[config.mk]
export PLATFORM = asap7
export DESIGN_NAME = t02_mem_arbiter_flat
export DESIGN_NICKNAME = d
export VERILOG_FILES = /design/src/rtl/t02_mem_arbiter_if.sv /design/src/rtl/t02_mem_arbiter.sv /design/src/flat_wrapper.sv
export SDC_FILE = /design/constraint.sdc
export NUM_CORES = 1
export LEC_CHECK = 0
export BUFFER_PORTS_ARGS = -buffer_cell BUFx2_ASAP7_75t_R
export CAP_MARGIN = 20
export CORE_MARGIN = 1.5
export CORE_UTILIZATION = 38
export CORNER = BC
export DETAILED_ROUTE_END_ITERATION = 12
export PLACE_DENSITY = 0.67
export SETUP_SLACK_MARGIN = 20.0
export SYNTH_ARGS = -nofsm -noshare
export SYNTH_HDL_FRONTEND = slang
export SYNTH_SLANG_ARGS = --single-unit
[constraint.sdc]
# times in ps, capacitances in fF
create_clock -name CLK -period 455 [get_ports CLK]
set_input_delay 68.25 -clock CLK [delete_from_list [all_inputs] [get_ports CLK]]
set_output_delay 68.25 -clock CLK [all_outputs]
set_load 1 [all_outputs]
[src/rtl/t02_mem_arbiter_if.sv]
// Requester-side and bus-side signals of the N-channel memory arbiter.
// slave is the arbiter's view; master is the requesters/bus-model view.
interface t02_mem_arbiter_if #(
  parameter int NUM_CH = 2,
  parameter int AW     = 32,
  parameter int DW     = 32
);
  localparam int SW = DW / 8;

  logic                 en;
  logic [NUM_CH-1:0]    req;
  logic [NUM_CH-1:0]    wen;
  logic [NUM_CH*AW-1:0] addr;
  logic [NUM_CH*DW-1:0] wdata;
  logic [NUM_CH*SW-1:0] sel;
  logic [NUM_CH-1:0]    ready;
  logic                 err;
  logic [DW-1:0]        rdata;
  logic [NUM_CH-1:0]    grant;

  logic                 Ren;
  logic                 Wen;
  logic [AW-1:0]        ramaddr;
  logic [DW-1:0]        ramstore;
  logic [SW-1:0]        ramsel;
  logic [DW-1:0]        ramload;
  logic                 busy_o;

  modport slave (
    input  en, req, wen, addr, wdata, sel, ramload, busy_o,
    output ready, err, rdata, grant, Ren, Wen, ramaddr, ramstore, ramsel
  );

  modport master (
    output en, req, wen, addr, wdata, sel, ramload, busy_o,
    input  ready, err, rdata, grant, Ren, Wen, ramaddr, ramstore, ramsel
  );
endinterface

[src/rtl/t02_mem_arbiter.sv]
// N-channel arbiter in front of a single shared RAM bus: fixed-priority or
// round-robin selection, latched request, bus-acceptance timeout with error.
module t02_mem_arbiter #(
  parameter int NUM_CH      = 2,
  parameter int AW          = 32,
  parameter int DW          = 32,
  parameter int ARB_MODE    = 0,
  parameter int TIMEOUT_CYC = 255
) (
  input  logic               CLK,
  input  logic               nRST,
  t02_mem_arbiter_if.slave   bus
);
  localparam int SW = DW / 8;
  localparam int PW = (NUM_CH > 1) ? $clog2(NUM_CH) : 1;
  localparam int CW = (TIMEOUT_CYC > 0) ? $clog2(TIMEOUT_CYC + 1) : 1;

  typedef enum logic [1:0] {IDLE, ISSUE, WAIT, DONE} state_t;

  state_t            state_q, state_d;
  logic [CW-1:0]     cnt_q, cnt_d;
  logic [PW-1:0]     ptr_q, ptr_d;
  logic [NUM_CH-1:0] gnt_q, gnt_d;
  logic [AW-1:0]     addr_q, addr_d;
  logic [DW-1:0]     wdata_q, wdata_d;
  logic [SW-1:0]     sel_q, sel_d;
  logic              wen_q, wen_d;
  logic [NUM_CH-1:0] ready_q, ready_d;
  logic              err_q, err_d;
  logic [DW-1:0]     rdata_q, rdata_d;

  logic              timeout;
  logic              win_valid;
  logic [PW-1:0]     win_idx;
  logic [PW-1:0]     cand;
  logic              active;

  logic [AW-1:0] addr_arr  [NUM_CH];
  logic [DW-1:0] wdata_arr [NUM_CH];
  logic [SW-1:0] sel_arr   [NUM_CH];

  genvar gi;
  generate
    for (gi = 0; gi < NUM_CH; gi++) begin : g_unpack
      assign addr_arr[gi]  = bus.addr[gi*AW +: AW];
      assign wdata_arr[gi] = bus.wdata[gi*DW +: DW];
      assign sel_arr[gi]   = bus.sel[gi*SW +: SW];
    end
  endgenerate

  // Winner search; round-robin rotates the starting point to the pointer.
  always_comb begin
    win_valid = 1'b0;
    win_idx   = '0;
    cand      = '0;
    for (int k = 0; k < NUM_CH; k++) begin
      if (ARB_MODE == 1) cand = PW'((int'(ptr_q) + k) % NUM_CH);
      else               cand = PW'(k);
      if (!win_valid && bus.req[cand]) begin
        win_valid = 1'b1;
        win_idx   = cand;
      end
    end
  end

  always_ff @(posedge CLK or negedge nRST) begin
    if (!nRST) begin
      state_q <= IDLE;
      cnt_q   <= '0;
      ptr_q   <= '0;
      gnt_q   <= '0;
      addr_q  <= '0;
      wdata_q <= '0;
      sel_q   <= '0;
      wen_q   <= 1'b0;
      ready_q <= '0;
      err_q   <= 1'b0;
      rdata_q <= '0;
    end else begin
      state_q <= state_d;
      cnt_q   <= cnt_d;
      ptr_q   <= ptr_d;
      gnt_q   <= gnt_d;
      addr_q  <= addr_d;
      wdata_q <= wdata_d;
      sel_q   <= sel_d;
      wen_q   <= wen_d;
      ready_q <= ready_d;
      err_q   <= err_d;
      rdata_q <= rdata_d;
    end
  end

  always_comb begin
    state_d = state_q;
    cnt_d   = cnt_q;
    timeout = 1'b0;
    case (state_q)
      IDLE:  if (bus.en && win_valid) state_d = ISSUE;
      ISSUE: begin
        if (bus.busy_o) begin
          state_d = WAIT;
        end else begin
          cnt_d = cnt_q + CW'(1);
          if (TIMEOUT_CYC != 0 && cnt_d == CW'(TIMEOUT_CYC)) begin
            state_d = DONE;
            timeout = 1'b1;
          end
        end
      end
      WAIT:  if (!bus.busy_o) state_d = DONE;
      DONE: begin
        state_d = IDLE;
        cnt_d   = '0;
      end
      default: state_d = IDLE;
    endcase
  end

  // Request latch, pointer update and registered completion outputs.
  always_comb begin
    gnt_d   = gnt_q;
    addr_d  = addr_q;
    wdata_d = wdata_q;
    sel_d   = sel_q;
    wen_d   = wen_q;
    ptr_d   = ptr_q;
    ready_d = '0;
    err_d   = timeout;
    rdata_d = rdata_q;
    if (state_q == IDLE && state_d == ISSUE) begin
      gnt_d   = {{(NUM_CH-1){1'b0}}, 1'b1} << win_idx;
      addr_d  = addr_arr[win_idx];
      wdata_d = wdata_arr[win_idx];
      sel_d   = sel_arr[win_idx];
      wen_d   = bus.wen[win_idx];
      if (ARB_MODE == 1)
        ptr_d = (win_idx == PW'(NUM_CH - 1)) ? '0 : win_idx + PW'(1);
    end
    if (state_q != DONE && state_d == DONE) ready_d = gnt_q;
    if (timeout)
      rdata_d = '0;
    else if (state_q == WAIT && !bus.busy_o && !wen_q)
      rdata_d = bus.ramload;
  end

  logic              ren_o, wen_o;
  logic [NUM_CH-1:0] grant_o;
  logic [AW-1:0]     ramaddr_o;
  logic [DW-1:0]     ramstore_o;
  logic [SW-1:0]     ramsel_o;

  always_comb begin
    active     = (state_q == ISSUE) || (state_q == WAIT);
    ren_o      = active & ~wen_q;
    wen_o      = active & wen_q;
    grant_o    = active ? gnt_q   : '0;
    ramaddr_o  = active ? addr_q  : '0;
    ramstore_o = active ? wdata_q : '0;
    ramsel_o   = active ? sel_q   : '0;
  end

  assign bus.Ren      = ren_o;
  assign bus.Wen      = wen_o;
  assign bus.grant    = grant_o;
  assign bus.ramaddr  = ramaddr_o;
  assign bus.ramstore = ramstore_o;
  assign bus.ramsel   = ramsel_o;
  assign bus.ready    = ready_q;
  assign bus.err      = err_q;
  assign bus.rdata    = rdata_q;
endmodule

[src/flat_wrapper.sv]
// flat-port wrapper written by rule: the top's interface ports become plain ports
module t02_mem_arbiter_flat 
#(
  parameter int NUM_CH      = 2,
  parameter int AW          = 32,
  parameter int DW          = 32,
  parameter int ARB_MODE    = 0,
  parameter int TIMEOUT_CYC = 255
)
  (CLK, nRST, bus_en, bus_req, bus_wen, bus_addr, bus_wdata, bus_sel, bus_ramload, bus_busy_o, bus_ready, bus_err, bus_rdata, bus_grant, bus_Ren, bus_Wen, bus_ramaddr, bus_ramstore, bus_ramsel);
  t02_mem_arbiter_if #(.NUM_CH(NUM_CH), .AW(AW), .DW(DW)) bus_i ();
  input  logic CLK;
  input  logic nRST;
  input wire logic [$bits(bus_i.en)-1:0] bus_en;
  input wire logic [$bits(bus_i.req)-1:0] bus_req;
  input wire logic [$bits(bus_i.wen)-1:0] bus_wen;
  input wire logic [$bits(bus_i.addr)-1:0] bus_addr;
  input wire logic [$bits(bus_i.wdata)-1:0] bus_wdata;
  input wire logic [$bits(bus_i.sel)-1:0] bus_sel;
  input wire logic [$bits(bus_i.ramload)-1:0] bus_ramload;
  input wire logic [$bits(bus_i.busy_o)-1:0] bus_busy_o;
  output wire logic [$bits(bus_i.ready)-1:0] bus_ready;
  output wire logic [$bits(bus_i.err)-1:0] bus_err;
  output wire logic [$bits(bus_i.rdata)-1:0] bus_rdata;
  output wire logic [$bits(bus_i.grant)-1:0] bus_grant;
  output wire logic [$bits(bus_i.Ren)-1:0] bus_Ren;
  output wire logic [$bits(bus_i.Wen)-1:0] bus_Wen;
  output wire logic [$bits(bus_i.ramaddr)-1:0] bus_ramaddr;
  output wire logic [$bits(bus_i.ramstore)-1:0] bus_ramstore;
  output wire logic [$bits(bus_i.ramsel)-1:0] bus_ramsel;
  assign bus_i.en = bus_en;
  assign bus_i.req = bus_req;
  assign bus_i.wen = bus_wen;
  assign bus_i.addr = bus_addr;
  assign bus_i.wdata = bus_wdata;
  assign bus_i.sel = bus_sel;
  assign bus_i.ramload = bus_ramload;
  assign bus_i.busy_o = bus_busy_o;
  assign bus_ready = bus_i.ready;
  assign bus_err = bus_i.err;
  assign bus_rdata = bus_i.rdata;
  assign bus_grant = bus_i.grant;
  assign bus_Ren = bus_i.Ren;
  assign bus_Wen = bus_i.Wen;
  assign bus_ramaddr = bus_i.ramaddr;
  assign bus_ramstore = bus_i.ramstore;
  assign bus_ramsel = bus_i.ramsel;
  t02_mem_arbiter #(.NUM_CH(NUM_CH), .AW(AW), .DW(DW), .ARB_MODE(ARB_MODE), .TIMEOUT_CYC(TIMEOUT_CYC)) u_core (.CLK(CLK), .nRST(nRST), .bus(bus_i));
endmodule
==> results of run 1 <==
==> cells in the final DEF, fill, tap and decap left out, types with 2 or more instances in the layout <==
master,count
OR5x1,2
OA211x2,32
BUFx6f,2
AND3x1,3
BUFx10,16
AOI21x1,4
OA21x2,2
OR2x2,2
OR3x1,3
INVx4,5
AND2x2,3
INVx3,2
BUFx2,282
TIEHIx1,116
INVx1,116
NOR2x1,74
AO222x2,69
OAI22x1,2
AO21x1,7
NAND2x1,35
AO22x1,2
OR4x1,3
DFFASRHQNx1,116
OAI21x1,3
INVx5,7
BUFx3,3
==> kinds of logic (layout without fill, tap and decap cells) <==
kind of cell | count (synthesis) | in the layout
buf+inv | 157 | 434
simple gates | 130 | 130
compound gates | 123 | 123
flops | 116 | 116
other cells | 1 | 116
xor+xnor | 1 | 1
==> sequential cells by signal (all words and copies together) (netlist names) <==
signal / count
u_core.wen_q: 1
u_core.sel_q: 4
u_core.wdata_q: 32
u_core.state_q: 2
u_core.addr_q: 32
u_core.gnt_q: 2
u_core.bus.err: 1
u_core.cnt_q: 8
u_core.bus.ready: 2
u_core.bus.rdata: 32
==> critical path, cell delays in order, from the launching register on <==
cell and delay, ps:
DFFASRHQNx1 64, XNOR2x2 76, BUFx6f 43, NOR2x1 13, BUFx2 16
==> per-layer routing <==
metal  vias up  track usage
M1        2475            -
M2        3558       0.2046
M3         585       0.1361
M4         141      0.07238
M5           0      0.03819
M6           0            0
M7           -            0
==> area by class of cell <==
type | instances | area, µm² | area share
Clock buffer | 17 | 3.368 | 0.02975
Tap cell | 108 | 3.149 | 0.02781
Timing Repair Buffer | 287 | 21.11 | 0.1865
Multi-Input combinational cell | 254 | 30.18 | 0.2665
Inverter | 116 | 5.074 | 0.04481
Sequential cell | 116 | 43.97 | 0.3884
Clock inverter | 14 | 1.298 | 0.01146
Tie cell | 116 | 5.074 | 0.04481
==> through the flow <==
step | power, mW | setup WS [ps] | instance area, µm² | hold slack (ps) | utilization
global route | 2.224 | 68.95 | 113.2 | 17.53 | 0.5287
detailed placement | 1.739 | 153.7 | 108.6 | 42.28 | 0.5069
finish | 2.143 | 80.09 | 113.2 | 21.85 | 0.5287
floorplan | 1.428 | 238.1 | 87.41 | 40.28 | -
global placement | 1.732 | 155.3 | 108.6 | 42.11 | 0.5069
CTS | 2.157 | 86.04 | 113.2 | 19.76 | 0.5287
==> cells in the mapped netlist <==
cell type    number
NOR3x1            1
AND3x2            1
AO32x1            1
OR4x1             4
OR2x2             2
BUFx3             9
OR3x1             3
AND5x1            1
AND3x4            1
AO21x1            7
NAND2x1          35
OA21x2            2
OAI21x1           3
TIEHIx1           1
AND2x2            3
OAI22x1           2
AO22x1            2
DFFASRHQNx1     116
AND3x1            3
XNOR2x2           1
INVx1           116
AO222x2          69
AOI21x1           4
OA211x2          32
OR5x1             2
AOI211x1          1
NOR2x1           74
BUFx2            32
==> path summary, 6_finish.rpt <==
kind	endpoint	slack, ps
setup reg to reg	u_core.addr_q[22]	175
min in group asynchronous	u_core.bus.rdata[22]	27
setup / recovery	bus_ramstore[7]	80
hold / removal	u_core.addr_q[18]	22
hold reg to reg	u_core.cnt_q[4]	43
max in group asynchronous	u_core.bus.ready[0]	326
==> where the power goes <==
group / internal (mW) / switching [mW]
clock: 0.227 / 0.187
sequential: 0.623 / 0.143
combinational: 0.516 / 0.448
total: 1.37 / 0.777
==> results.yml, run 1 <==
run_status:
  outcome: "completed"
drt:
  dr_wl_m4_um: 425
  wl_m2_um: 905
  ant_nets: 0
  drt_iter0_drc: 163
  wire_per_inst_um: 2.312
  wl_m3_um: 904
  vias_per_cell: 6.575
  remaining_drc_errors: 0
  highest_layer: "M5"
  via_count: 6759
  wl_um: 2377
  first_pass_iters: 4
clock_tree:
  clock_sinks: 116
  ctsResizeCount: 0
  htreeDepth: 4
  clk_latency_ps: 61
  clock_path_buffers: 2
  numCtsBuffers: 17
  tritoncts: "built"
  hold_buffers: 0
  root_buffer: "BUFx4"
  cts_setup_buffers: 0
  cts.clk_slew.worst_paths_ps: 12
sta:
  finalCritPeriodShare: 0.8240
  rsz0062_at_grt: "no"
  finalMaxSlewViolations: 0
  slew_headroom: 0.3170
  tns_ps: 0
  hold_viol: 0
  setup_viol: 0
  fmax_ghz: 2.667
  fin_skew_ps: 3.411
  min_period_ps: 374.9
  max_slew.worst_pin.slew_ps: 218.6
placement:
  hpwl_um: 1772
  place.gp.congestion: 0.5830
  io_buffers: 282
  placed_cells: 997
synthesis:
  synth_xor_area_frac: 0.001947
  synthAdderAreaFrac: 0
  synth_top_area_share: 0.5338
  ys_ff_latch: 116
  syn-instance-count: 528
  yosys_warnings: 1
  yosysSeqAreaShare: 0.5338
  yosys.area_share.simple: 0.1423
  syn-cell-area_um2: 82.38
  avgSynthCellArea_um2: 0.1560
  synth_area_leaders: "DFFASRHQNx1, AO222x2, NOR2x1, INVx1, OA211x2"
  synth_comb_area_leader: "compound AO/OA/AOI/OAI gates"
  synth_compound_area_frac: 0.2219
  synth_cell_type_count: 28
  synth_top_area_cell: "DFFASRHQNx1"
grt:
  overflow: 0
  grt_pass1_vias: 6147
  grt_start_max_net_pins: 72
  grt_pass1_wl_um: 3573
  grt_usage: 0.08954
final_layout:
  fillers: 1162
  area_growth_syn_to_layout_pct: 37.45
  final-instance-count-excl-fill: 1028
  diodes: 0
  drive_gt1_frac: 0.4674
  nets: 1084
worst_setup_path:
  worst_setup_path_end_kind: "output pin"
  cp.arrival_ps: 307
  cp-start-kind: "flop"
  cp-startpoint: "u_core.state_q[1]"
  r2r_start: "u_core.state_q[1]"
  critPathRequiredTime_ps: 387
  worst-path-max-fanout: 32
  worst-setup-path-type: "flop to output pin"
  reg2reg_depth: 4
die:
  core_region_area_um2: 214.2
  start_util: 0.3847
  die_w_um: 17.72
  num_rows: 54
  die_h_um: 17.72
  die-area_um2: 314.1
  io_pins: 283
power:
  powerDensity_nw_per_um2: 18930
  peakVddDrop_uv: 4676
  p_leak_nw: 49.93
run:
  cap_violations: 0
min_path:
  worstHoldPathCells: 2
  min_from: "bus_addr[18]"
  hold_class: "input pin to flop"
Note: power is estimated with default switching activity, not from simulation.
==> run 2: changes to the inputs <==
Clock period 455 ps to 380 ps, I/O delays scaled along.
==> results.yml, run 2 (synthesized netlist as in run 1, its figures left out) <==
run_status:
  outcome: "completed"
sta:
  slew_headroom: 0.2618
  max_slew.worst_pin.slew_ps: 236.2
  finalMaxSlewViolations: 0
  tns_ps: 0
  finalCritPeriodShare: 0.8776
  fmax_ghz: 2.998
  rsz0062_at_grt: "no"
  min_period_ps: 333.5
  fin_ws_ps: 46.49
  hold_viol: 0
  fin_skew_ps: 3.317
  setup_viol: 0
final_layout:
  layout_common_cells: "BUFx2, INVx1, DFFASRHQNx1, TIEHIx1, NOR2x1"
  drive_gt1_frac: 0.4697
  diodes: 0
  fillers: 1169
  layout_commonest_cell: "BUFx2"
  nets: 1088
  area_growth_syn_to_layout_pct: 38.58
placement:
  hpwl_um: 1782
  dp_slack_ps: 111.6
  place.gp.congestion: 0.5806
  io_buffers: 282
drt:
  wire_per_inst_um: 2.293
  wl_um: 2366
  drt_iter0_drc: 167
  wl_m3_um: 924
  first_pass_iters: 4
  wl_m2_um: 871
  ant_nets: 0
  remaining_drc_errors: 0
  via_count: 6692
  vias_per_cell: 6.484
  dr_wl_m4_um: 426
die:
  core_region_area_um2: 214.2
  num_rows: 54
  die_h_um: 17.72
  start_util: 0.3847
  io_pins: 283
  die_w_um: 17.72
  die-area_um2: 314.1
clock_tree:
  clk_latency_ps: 60
  htreeDepth: 4
  ctsResizeCount: 0
  clock_sinks: 116
  clock_path_buffers: 2
  cts.clk_slew.worst_paths_ps: 13
  root_buffer: "BUFx4"
  numCtsBuffers: 17
  tritoncts: "built"
  hold_buffers: 0
  cts_setup_buffers: 0
worst_setup_path:
  cp-start-kind: "flop"
  worst-path-max-fanout: 28
  cp.arrival_ps: 277
  worst_setup_path_end_kind: "output pin"
  worst-setup-path-type: "flop to output pin"
  critPathRequiredTime_ps: 323
power:
  p_leak_nw: 51.04
  powerDensity_nw_per_um2: 22830
  peakVddDrop_uv: 5551
grt:
  grt_pass1_vias: 6298
  overflow: 0
  grt_usage: 0.08933
  grt_pass1_wl_um: 3585
  grt_start_max_net_pins: 117
min_path:
  hold_class: "input pin to flop"
run:
  cap_violations: 0
-- run 2: changes by cell type in the layout (fill, tap and decap cells not counted) --
cell,before,now
BUFx6f,2,4
INVx4,5,1
BUFx3,3,5
BUFx8,0,4
BUFx2,282,283
BUFx12,0,2
INVx3,2,6
INVx5,7,0
-- run 2: layer usage --
layer	track usage	part of all wire	vias to the layer above
M1	-	-	2483
M5	0.04022	0.060	2
M7	0	0	-
M6	0	0	0
M3	0.1391	0.39	508
M4	0.07557	0.18	139
M2	0.1955	0.37	3560
-- run 2: layout make-up --
cell class / instances / area [µm²] / area share
Clock buffer: 24 / 4.607 / 0.04036
Clock inverter: 7 / 0.5249 / 0.004598
Inverter: 116 / 5.074 / 0.04444
Multi-Input combinational cell: 254 / 30.18 / 0.2644
Sequential cell: 116 / 43.97 / 0.3852
Tap cell: 108 / 3.149 / 0.02759
Tie cell: 116 / 5.074 / 0.04444
Timing Repair Buffer: 291 / 21.58 / 0.1890
-- run 2: critical path, cell delays in order (launching register included) --
cell         delay (ps)
DFFASRHQNx1          63
XNOR2x2              68
BUFx6f               38
NOR2x1               13
BUFx2                16
-- run 2: report_power, final --
group / leakage [nW] / switching, mW / internal (mW) / total, mW
combinational: 32.9 / 0.539 / 0.614 / 1.15
sequential: 13.4 / 0.170 / 0.747 / 0.917
clock: 4.68 / 0.195 / 0.342 / 0.537
-- run 2: metrics by stage --
stage	hold slack (ps)	util	power, mW	std cells	area, µm²
2_1_floorplan	40.10	-	1.710	643	87.41
3_3_place_gp	41.78	0.5091	2.074	1001	109.0
3_5_place_dp	42.36	0.5091	2.080	1001	109.0
4_1_cts	9.376	0.5331	2.623	1032	114.2
5_1_grt	7.122	0.5331	2.701	1032	114.2
6_report	11.11	0.5331	2.607	1032	114.2
-- run 2: worst paths after layout --
| check | cells after the start | end | slack, ps | startpoint |
|---|---|---|---|---|
| worst max-delay path | 4 | bus_ramaddr[19] | 46 | u_core.state_q[1] |
| worst min register to register | 1 | u_core.cnt_q[4] | 42 | u_core.cnt_q[4] |
| min in group asynchronous | 2 | u_core.bus.rdata[22] | 17 | nRST |
| max in group asynchronous | 2 | u_core.cnt_q[3] | 286 | nRST |
| worst min-delay path | 2 | u_core.addr_q[16] | 11 | bus_addr[16] |
| worst max register to register | 4 | u_core.wdata_q[22] | 130 | u_core.state_q[1] |
==> run 3: changes to the inputs <==
Settings changed: BUFFER_PORTS_ARGS -buffer_cell BUFx2_ASAP7_75t_R to default, DONT_BUFFER_PORTS from default to 1, PLACE_DENSITY 0.67 to default.
Clock period 380 ps to 430 ps, I/O delays scaled along.
==> results.yml, run 3 (synthesized netlist as in run 1, its figures left out) <==
run_status:
  outcome: "finished, violations left"
  violations: "max-slew violations"
placement:
  hpwl_um: 1609
  place.gp.congestion: 0.5657
  io_buffers: 0
min_path:
  hold_class: "input pin to flop"
  worstHoldPathCells: 1
worst_setup_path:
  reg2reg_depth: 4
  slowest_stage: "DFFASRHQNx1"
  slowest_delay_ps: 64
  cp_num_buf_inv: 1
  worst_setup_path_end_kind: "output pin"
  cp-start-kind: "flop"
  cp.arrival_ps: 275
  path_depth: 3
  cp_top_family: "flip-flops"
  critPathRequiredTime_ps: 366
  crit_path_cell_trace: "XNOR2x2 -> BUFx3 -> NOR2x1"
  worst-path-max-fanout: 40
  worst-setup-path-type: "flop to output pin"
drt:
  remaining_drc_errors: 0
  via_count: 5713
  wire_per_inst_um: 2.902
  ant_nets: 0
  drt_iter0_drc: 171
  first_pass_iters: 4
  vias_per_cell: 7.638
  wl_um: 2171
sta:
  finalCritPeriodShare: 0.7896
  setup_viol: 0
  tns_ps: 0
  finalMaxSlewViolations: 63
  max_slew.worst_pin.slew_ps: 435.1
  fin_skew_ps: 4.026
  fmax_ghz: 2.945
  rsz0062_at_grt: "no"
  hold_viol: 0
  min_period_ps: 339.5
  slew_headroom: -0.3596
clock_tree:
  cts_setup_buffers: 0
  hold_buffers: 2
  clock_sinks: 116
  root_buffer: "BUFx4"
  cts.clk_slew.worst_paths_ps: 12
  tritoncts: "built"
  numCtsBuffers: 17
  clock_path_buffers: 2
  htreeDepth: 4
  clk_latency_ps: 61
die:
  io_pins: 283
  start_util: 0.3847
  core_region_area_um2: 214.2
  die-area_um2: 314.1
  die_w_um: 17.72
  die_h_um: 17.72
  num_rows: 54
final_layout:
  drive_gt1_frac: 0.2344
  fillers: 1042
  regArea_um2: 43.97
  layout_common_cells: "INVx1, DFFASRHQNx1, TIEHIx1"
  post-route-util: 0.4353
  multi_input_area_um2: 30.18
  area_growth_syn_to_layout_pct: 13.15
  diodes: 0
  nets: 803
power:
  p_leak_nw: 37.14
  power_mw: 2.076
  powerDensity_nw_per_um2: 22270
  peakVddDrop_uv: 5457
grt:
  grt_pass1_vias: 5136
  overflow: 0
  grt_start_max_net_pins: 117
  grt_usage: 0.08057
  grt_pass1_wl_um: 3178
run:
  cap_violations: 0
## run 3: changes by cell type in the layout (fill, tap and decap cells not counted), sizes merged
cell  previous run  this run
BUF            315        28
INV            123       126
## run 3: through the flow
step / worst slack [ps] / instance area [µm²] / hold WS, ps / cells
after floorplan: 216.8 / 87.41 / 40.28 / 643
after global placement: 168.1 / 87.80 / 42.06 / 714
after detailed placement: 166.1 / 87.80 / 42.63 / 714
after CTS: 103.6 / 93.21 / 4.889 / 748
after global routing: 81.71 / 93.21 / 2.894 / 748
final: 90.47 / 93.21 / 6.413 / 748
## run 3: area by class of cell
type                       instances  share of cell area
sequential                       116              0.4718
timing repair buffer               6            0.006413
tap                              108             0.03379
clock inverter                    10            0.009072
inverter                         116             0.05443
tie                              116             0.05443
clock buffer                      22             0.04630
multi-input combinational        254              0.3238
## run 3: routing by layer
layer	share of wire	vias up	wire length [µm]	track usage
M2	0.35	3099	757	0.1679
M5	0.075	4	163	0.03971
M7	0	-	0	0
M1	-	1914	-	-
M4	0.19	162	411	0.07398
M6	0	0	0	0
M3	0.39	534	838	0.1252
## run 3: power breakdown
group | internal, mW | switching [mW]
sequential | 0.661 | 0.150
clock | 0.292 | 0.185
combinational | 0.368 | 0.420
## run 3: path summary, 6_finish.rpt
| kind | from | endpoint | slack (ps) |
|---|---|---|---|
| setup / recovery | u_core.state_q[1] | bus_ramaddr[1] | 90 |
| min in group asynchronous | nRST | u_core.bus.rdata[18] | 9 |
| hold reg to reg | u_core.cnt_q[4] | u_core.cnt_q[4] | 43 |
| hold / removal | bus_wdata[4] | u_core.wdata_q[4] | 6 |
| max in group asynchronous | nRST | u_core.addr_q[5] | 285 |
| setup reg to reg | u_core.state_q[1] | u_core.addr_q[20] | 159 |
